<file path="src/rtl/ofdm_pkg.sv">
// Shared types and helpers for the OFDM cyclic-prefix insertion block.
package ofdm_pkg;

  // Default output sample width after scaling the IFFT result.
  localparam int DATA_SIZE_DEF = 16;

  // Symbol handling phases: fill the buffer, emit the prefix, emit the body.
  typedef enum logic [1:0] {
    LOAD,
    OUT_CP,
    OUT_BODY
  } state_t;

  // Address width needed to index a buffer of the given depth (at least 1 bit).
  function automatic int addr_width(input int depth);
    return (depth > 1) ? $clog2(depth) : 1;
  endfunction

endpackage

</file>
<file path="src/rtl/ofdm_cp_ram.sv">
// Symbol buffer: simple dual-port RAM with a registered, enabled read port.
// A read that hits the address being written returns the new data, so the
// prefix read can start on the same cycle the last sample is written.
module ofdm_cp_ram #(
  parameter int DEPTH = 64,
  parameter int WIDTH = 32,
  parameter int AW    = 6
) (
  input  logic             clk,
  input  logic             we,
  input  logic [AW-1:0]    waddr,
  input  logic [WIDTH-1:0] wdata,
  input  logic             re,
  input  logic [AW-1:0]    raddr,
  output logic [WIDTH-1:0] q
);

  logic [WIDTH-1:0] mem [DEPTH];

  // Write port plus registered read port with write-first bypass.
  // NOTE: the storage array has no reset; clearing it would prevent RAM
  // inference and every word is written before it is ever read.
  always_ff @(posedge clk) begin
    if (we) mem[waddr] <= wdata;
    if (re) q <= (we && (waddr == raddr)) ? wdata : mem[raddr];
  end

endmodule

</file>
<file path="src/rtl/ofdm_cp_insert.sv">
// Cyclic-prefix insertion: buffers one IFFT symbol, scales it by truncation,
// then streams the last CP_LEN samples followed by the whole symbol.
// Read side is a two-stage pipeline (RAM output, then output register) so
// that the output can hold under back-pressure without losing samples.
module ofdm_cp_insert
  import ofdm_pkg::*;
#(
  parameter int IN_SIZE   = 22,
  parameter int DATA_SIZE = DATA_SIZE_DEF,
  parameter int FFT_SIZE  = 64,
  parameter int CP_LEN    = 16
) (
  input  logic                 i_clk,
  input  logic                 i_reset,
  input  logic                 i_valid,
  input  logic [IN_SIZE-1:0]   i_data_i,
  input  logic [IN_SIZE-1:0]   i_data_q,
  output logic                 o_wayt_data,
  output logic                 o_valid,
  output logic [DATA_SIZE-1:0] o_data_i,
  output logic [DATA_SIZE-1:0] o_data_q,
  output logic                 o_sop,
  output logic                 o_eop,
  input  logic                 i_wayt_recive,
  output logic [15:0]          o_symbol_cnt
);

  localparam int AW = addr_width(FFT_SIZE);
  typedef logic [AW-1:0] addr_t;
  localparam addr_t LAST     = addr_t'(FFT_SIZE - 1);
  localparam addr_t CP_START = addr_t'(FFT_SIZE - CP_LEN);

  state_t state, state_nx;
  addr_t  wr_cnt, wr_cnt_nx, rd_addr, rd_addr_nx, issue_addr;
  logic   body_done, body_done_nx;
  logic   issue, issue_sop, issue_eop, we;

  logic                   m_valid, m_sop, m_eop;
  logic [2*DATA_SIZE-1:0] ram_q, wdata;
  logic                   out_free, mid_free, out_xfer;

  // Low input bits are discarded by the truncating scaler.
  logic unused_low_bits;
  assign unused_low_bits = ^{i_data_i[IN_SIZE-DATA_SIZE-1:0], i_data_q[IN_SIZE-DATA_SIZE-1:0]};

  assign out_free = !o_valid || i_wayt_recive;
  assign mid_free = !m_valid || out_free;
  assign out_xfer = o_valid && i_wayt_recive;
  assign wdata    = {i_data_i[IN_SIZE-1 -: DATA_SIZE], i_data_q[IN_SIZE-1 -: DATA_SIZE]};

  // FSM and address counter registers.
  // NOTE: sequential state uses non-blocking assignments so every register
  // samples pre-edge values regardless of statement order.
  always_ff @(posedge i_clk) begin
    if (i_reset) begin
      state     <= LOAD;
      wr_cnt    <= '0;
      rd_addr   <= '0;
      body_done <= 1'b0;
    end else begin
      state     <= state_nx;
      wr_cnt    <= wr_cnt_nx;
      rd_addr   <= rd_addr_nx;
      body_done <= body_done_nx;
    end
  end

  // Next-state, buffer write and read-issue decisions.
  // NOTE: every output of this block gets a default first, so no path can
  // leave a signal unassigned and infer a latch.
  always_comb begin
    state_nx     = state;
    wr_cnt_nx    = wr_cnt;
    rd_addr_nx   = rd_addr;
    body_done_nx = body_done;
    o_wayt_data  = 1'b0;
    we           = 1'b0;
    issue        = 1'b0;
    issue_addr   = rd_addr;
    issue_sop    = 1'b0;
    issue_eop    = 1'b0;
    case (state)
      LOAD: begin
        o_wayt_data = 1'b1;
        if (i_valid) begin
          we        = 1'b1;
          wr_cnt_nx = wr_cnt + 1'b1;
          if (wr_cnt == LAST) begin
            // The pipeline is empty here, so the first read issues at once.
            wr_cnt_nx = '0;
            issue     = 1'b1;
            issue_sop = 1'b1;
            if (CP_LEN == 0) begin
              issue_addr = '0;
              rd_addr_nx = addr_t'(1);
              state_nx   = OUT_BODY;
            end else begin
              issue_addr = CP_START;
              rd_addr_nx = addr_t'(CP_START + 1'b1);
              state_nx   = (CP_LEN == 1) ? OUT_BODY : OUT_CP;
            end
          end
        end
      end
      OUT_CP: begin
        if (mid_free) begin
          issue      = 1'b1;
          rd_addr_nx = rd_addr + 1'b1;
          if (rd_addr == LAST) state_nx = OUT_BODY;
        end
      end
      OUT_BODY: begin
        if (mid_free && !body_done) begin
          issue      = 1'b1;
          issue_eop  = (rd_addr == LAST);
          rd_addr_nx = rd_addr + 1'b1;
          if (rd_addr == LAST) body_done_nx = 1'b1;
        end
        if (out_xfer && o_eop) begin
          state_nx     = LOAD;
          body_done_nx = 1'b0;
        end
      end
      default: state_nx = LOAD;
    endcase
  end

  ofdm_cp_ram #(
    .DEPTH(FFT_SIZE),
    .WIDTH(2 * DATA_SIZE),
    .AW   (AW)
  ) u_ram (
    .clk  (i_clk),
    .we   (we),
    .waddr(wr_cnt),
    .wdata(wdata),
    .re   (issue),
    .raddr(issue_addr),
    .q    (ram_q)
  );

  // Read pipeline: RAM-output tags, output hold register and symbol counter.
  always_ff @(posedge i_clk) begin
    if (i_reset) begin
      m_valid      <= 1'b0;
      m_sop        <= 1'b0;
      m_eop        <= 1'b0;
      o_valid      <= 1'b0;
      o_sop        <= 1'b0;
      o_eop        <= 1'b0;
      o_data_i     <= '0;
      o_data_q     <= '0;
      o_symbol_cnt <= '0;
    end else begin
      if (mid_free) begin
        m_valid <= issue;
        m_sop   <= issue_sop;
        m_eop   <= issue_eop;
      end
      if (out_free) begin
        o_valid <= m_valid;
        o_sop   <= m_valid && m_sop;
        o_eop   <= m_valid && m_eop;
        if (m_valid) begin
          o_data_i <= ram_q[2*DATA_SIZE-1:DATA_SIZE];
          o_data_q <= ram_q[DATA_SIZE-1:0];
        end
      end
      if (out_xfer && o_eop) o_symbol_cnt <= o_symbol_cnt + 16'd1;
    end
  end

endmodule

</file>
<file path="config.mk">
export PLATFORM = asap7
export DESIGN_NAME = ofdm_cp_insert
export DESIGN_NICKNAME = d
export VERILOG_FILES = /design/src/rtl/ofdm_pkg.sv /design/src/rtl/ofdm_cp_ram.sv /design/src/rtl/ofdm_cp_insert.sv
export SDC_FILE = /design/constraint.sdc
export NUM_CORES = 2
export LEC_CHECK = 0
export ABC_AREA = 1
export BUFFER_PORTS_ARGS = -buffer_cell BUFx4_ASAP7_75t_R
export CAP_MARGIN = 0
export CORE_MARGIN = 1.2
export CORE_UTILIZATION = 45
export CORNER = TC
export CTS_CLUSTER_SIZE = 25
export DETAILED_ROUTE_END_ITERATION = 10
export PLACE_DENSITY_LB_ADDON = 0.3
export SETUP_SLACK_MARGIN = 15.0
export SYNTH_ARGS = -nofsm -noshare
export SYNTH_HDL_FRONTEND = slang
export SYNTH_SLANG_ARGS = --single-unit
</file>
<file path="constraint.sdc">
# times in ps, capacitances in fF
create_clock -name i_clk -period 1179 [get_ports i_clk]
set_input_delay 117.9 -clock i_clk [delete_from_list [all_inputs] [get_ports i_clk]]
set_output_delay 117.9 -clock i_clk [all_outputs]
set_load 1 [all_outputs]
</file>
* After elaboration in Yosys (flattened, before gate mapping)
Memories as Yosys holds them, arrays and structs flattened. A register that Yosys moved wholly into a read port is not among the register bits.
Cells that the tools add are included.
** Operators by class
- $add $sub $neg :: 3
- Equal/unequal tests :: 10
- Muxes and demuxes :: 31
- Reduce and logical (&&, ||, !) cells :: 19
** Operators with widths (number)
- $mux W6 :: 8
- $pmux W6 S3 :: 1
- $add A16 B1 Y16 const B :: 1
- $mux W1 :: 15
- $add A6 B1 Y6 const B :: 2
- $eq A6 B6 Y1 const B :: 2
- $ne A2 B2 Y1 const B :: 6
- $mux W2 :: 5
- $reduce_and A5 Y1 :: 2
- $pmux W2 S3 :: 1
- $logic_and A1 B1 Y1 :: 5
- $reduce_and A2 Y1 :: 2
- $reduce_bool A2 Y1 :: 2
- $logic_not A1 Y1 :: 3
- $pmux W1 S3 :: 1
- $reduce_and A3 Y1 :: 1
- $reduce_bool A3 Y1 :: 1
- $eq A2 B1 Y1 const B :: 1
- $eq A2 B2 Y1 const B :: 1
- $logic_not A2 Y1 :: 1
- $logic_or A1 B1 Y1 :: 2
** Word-level totals
- Register bits after elaboration :: 69
- Bits in writable memories :: 2048
- Bits of input ports :: 48
- Output and inout port bits :: 52
- Logic and storage cells :: 77
- Memories kept :: 1
** Memory list
- u_ram.mem :: words 64, width 32, rd ports 1, clocked after Yosys merged registers in 1, write ports 1, RTL line ofdm_cp_ram.sv:18 : logic [WIDTH-1:0] mem [DEPTH];

* Longest topological paths before layout
- Depth after elaboration :: 6
- Gate-level depth with buffers :: 16
- Depth with buffers taken out :: 13

* Hierarchy
Synthesis repeated with hierarchy kept, for this count alone.
** Unflattened totals
- Cells, all modules :: 12313
- Area, all modules :: 1538.088 um^2
** By module, submodules not included
- ofdm_cp_ram :: instances 1, cells each 11917, area each 1489.770 um^2, seq. area each 606.528 um^2
- ofdm_cp_insert :: instances 1, cells each 396, area each 48.318 um^2, seq. area each 20.120 um^2

* Least setup slack after synthesis
No wires, ideal clock.
- Path kind :: in2reg
- Start point :: in i_valid
- End point :: reg u_ram.q[20], read port of u_ram.mem
- Library setup time :: 20.8 ps
- Arrival time :: 401.3 ps
- Required time :: 1158.2 ps
- Path slack :: 756.9 ps
- Stages on the path :: 14
- Buffers on the path :: 4
- Cell sequence :: INVx1 NOR2x1 NAND2x2 OAI21x1 BUFx3 BUFx4f BUFx3 BUFx2 OAI21x1 OAI21x1 OAI21x1 OAI21x1 OAI21x1 OAI21x1
** On the way
- Longest elaborated chain between the ends :: 2
- Elaborated cells on any way between the ends :: 4
- Classes of those cells :: mux: 4
** Ends and longest elaborated chain
- from (decl) :: RTL line ofdm_cp_insert.sv:15 : input logic i_valid,
- $mux W1 / $mux W6 (equally long branches) :: RTL line ofdm_cp_insert.sv:85 : if (i_valid) begin
- $pmux W1 S3 / $mux W6 (equally long branches) :: RTL line ofdm_cp_insert.sv:82 : case (state)
- to (decl) :: RTL line ofdm_cp_ram.sv:15 : output logic [WIDTH-1:0] q
Several ways; a longest one is shown, not always the timed one.
A chain may end at the register's enable or synchronous reset.

* Worst setup path after layout
- Start point :: reg state[1]
- End point :: reg u_ram.q[27], read port of u_ram.mem
** On the way
- Longest elaborated chain between the ends :: 2
- Elaborated cells on any way between the ends :: 5
- Classes of those cells :: eq/ne: 2; mux: 2; reduce/logical: 1
** Ends and longest elaborated chain
- from (decl) :: RTL line ofdm_cp_insert.sv:33 : state_t state, state_nx;
- from (signal assigned) :: RTL line ofdm_cp_insert.sv:61 : state <= state_nx;
- $eq A2 B2 Y1, or another cell as far along :: RTL line ofdm_cp_insert.sv:82
- $pmux W1 S3 / $mux W6 (equally long branches) :: RTL line ofdm_cp_insert.sv:82
Several ways; a longest one is shown, not always the timed one.

==> impl_metrics.tcl <==
set metrics [dict create \
    status "complete, but fails checks" \
    failed_checks "max-slew violations" \
    grt_overflow_total 0 \
    crit-reg2reg-launch "state[1]" \
    finalSetupTns_ps 0 \
    clock_latency_ps 130 \
    ys_types 33 \
    netlist_area_mm2 0.001492 \
    cts_setup_buffers 0 \
    grtUsageTotal_pct 12.00 \
    cp.arrival_ps 929 \
    power_density_mw_per_mm2 3095 \
    totalPowerFinal_w 0.004720 \
    grt_setup_unrepaired "no" \
    gp_congestion 0.5775 \
    whs_ps 34.59 \
    drive_gt1_share_pct 16.15 \
    diodes 0 \
    finalHoldViolCount 0 \
    hp-start "i_valid" \
    worstPathRequired_ps 1287 \
    dp_hpwl_mm 21.03 \
    cts.path.max_buffers 4 \
    yosysTopAreaCellShare_pct 41.99 \
    drt_iter0_markers 2052 \
    max_slew_margin_pct -27.71 \
    final.setup_skew_ps 16.49 \
    finalInstanceArea_mm2 0.001525 \
    ys_warn_count 1 \
    dieHeight_um 59.99 \
    synth_area_leaders "DFFHQNx1 42%, AO21x1 13%, NOR2x1 12%" \
    syn_to_final_growth_pct 2.180 \
    wire_per_inst_um 3.242 \
    most-common-layout-cells "2234 x AO21x1, 2148 x DFFHQNx1, 2127 x NOR2x1, 890 x OAI21x1, 838 x OA21x2" \
    synth_top_cell_by_area "DFFHQNx1" \
    slew_violations 78 \
    fmax_mhz 1218 \
    initial_core_util_pct 45.33 \
    ant_nets 0 \
    yosysSeqAreaShare_pct 41.99 \
    rows 212 \
    peakVddDrop_mv 1.797 \
    route.detailed.vias_per_inst 8.788 \
    num_vias 101600 \
    port_buffers 87 \
    fin_crit_sh_pct 69.64 \
    ys_seq_elements 2149 \
    fin_nets 10870 \
    min_path_type "input port to register" \
    cts_tree "built" \
    period_needed_ps 821.1 \
    drc 0 \
    synthCells 11590 \
    routed_wl_mm 37.47 \
    setup_violations 0 \
    dr.pass1.iters 4 \
    ys_async_sr_fraction_pct 0 \
    final_common_cell "AO21x1" \
    numCtsBuffers 120 \
    die_w_um 59.99 \
    drv_cap 0 \
    first_global_vias 89560 \
    cts_num_sinks 2149 \
    ios 100 \
    worstPathMaxFanout 81 \
    synth_area_per_cell_um2 0.1287 \
    synth_ff_type "DFFHQNx1" \
    cts_root_buffer "BUFx16f" \
    setup.worst_path.class "register to register" \
    synth_fp_nets 11640 \
    grt_pass1_wl_mm 54.39 \
    core_mm2 0.003292 \
    endpoint_kind "register" \
    die-area_mm2 0.003598 \
    cp-start-kind "register" \
    startpoint "state[1]" \
    grt_start_max_net_pins 119 \
    htree_levels 3 \
    cts.clk_slew.worst_paths_ps 19 \
    tightestPinTransition_ps 408.7 \
    post_dp_cell_area_mm2 0.001456 \
    power_leakage_nw 1586 \
]
==> registers in the layout, summed over array words and instances, names as in the netlist <==
signal and count:
u_ram.mem 2048, u_ram.q 32, o_data_i 16, o_data_q 16, o_symbol_cnt 16, rd_addr 6, wr_cnt 6, state 2
body_done 1, m_eop 1, m_sop 1, m_valid 1, o_eop 1, o_sop 1, o_valid 1
==> cells in the mapped netlist (56+ instances only) <==
library cell	count
AO21x1	2234
DFFHQNx1	2149
NOR2x1	2127
BUFx2	1080
OAI21x1	890
OA21x2	838
NAND2x1	687
AND2x2	435
AOI22x1	208
AOI21x1	201
INVx1	191
OR3x1	188
AND3x1	177
BUFx3	56
==> area by class of cell <==
class	count	area (um2)
clock inverters	26	3.324
multi-input cells	8104	772.3
inverters	194	8.763
clock buffers	195	65.54
repair buffers	252	29.66
flip-flops and latches	2149	626.7
fillers	15180	1767
well taps	638	18.60
==> metrics by stage <==
stage	util, %	worst slack (ps)	std cells
floorplan	-	756.9	11590
global placement	44.20	359.1	11330
detailed placement	44.22	350.7	11340
CTS	46.31	400.8	11560
global route	46.32	362.1	11560
finish	46.32	357.9	11560
==> path summary, 6_finish.rpt <==
check | endpoint | slack [ps] | depth (start not counted)
worst max-delay path | u_ram.q[27] | 358 | 13
worst min-delay path | wr_cnt[0] | 35 | 3
worst max register to register | u_ram.q[27] | 358 | 13
worst min register to register | body_done | 60 | 1
==> critical path, cell delays in order (launching register included) <==
cell and delay (ps):
DFFHQNx1 78, NAND2x2 35, NOR2x1 37, NAND2x2 64, NOR2x2 91, NOR2x2 104
BUFx10 71, BUFx3 82, OAI21x1 25, OAI21x1 20, NOR2x1 25, OAI21x1 29
NOR2x1 20, OAI21x1 15
==> report_power, final <==
group / internal, W / switching [W] / total (W)
combinational: 0.000157 / 0.000178 / 0.000336
clock: 0.00124 / 0.000794 / 0.00204
sequential: 0.00230 / 0.0000520 / 0.00235
==> cells by family (layout without fill, tap and decap cells) <==
kind of cell	after synthesis	count (layout)	synth area share, %
AND/OR/NAND/NOR	3631	3631	21.33
flip-flops	2149	2149	41.99
buffers and inverters	1340	667	6.257
XOR/XNOR	2	2	0.02149
AO/OA/AOI/OAI	4471	4471	30.40
==> metal layers <==
metal  wire length [um]  part of all wire (%)  global-route usage [%]  vias up
M7                    0                     0                       0        -
M6                   22                 0.059                       0        0
M5                  713                   1.9                   1.589        7
M4                 4294                    11                   3.023      390
M3                17950                    48                   24.59     6162
M2                14490                    39                   29.10    57850
M1                    -                     -                       -    37160
==> repair_timing <==
| item | CTS | global route |
|---|---|---|
| hold endpoints to repair | 2 | 0 |
| resized for setup | 0 | 0 |
| hold buffers | 1 | 0 |
No activity file was read; power rests on OpenSTA's default activity.
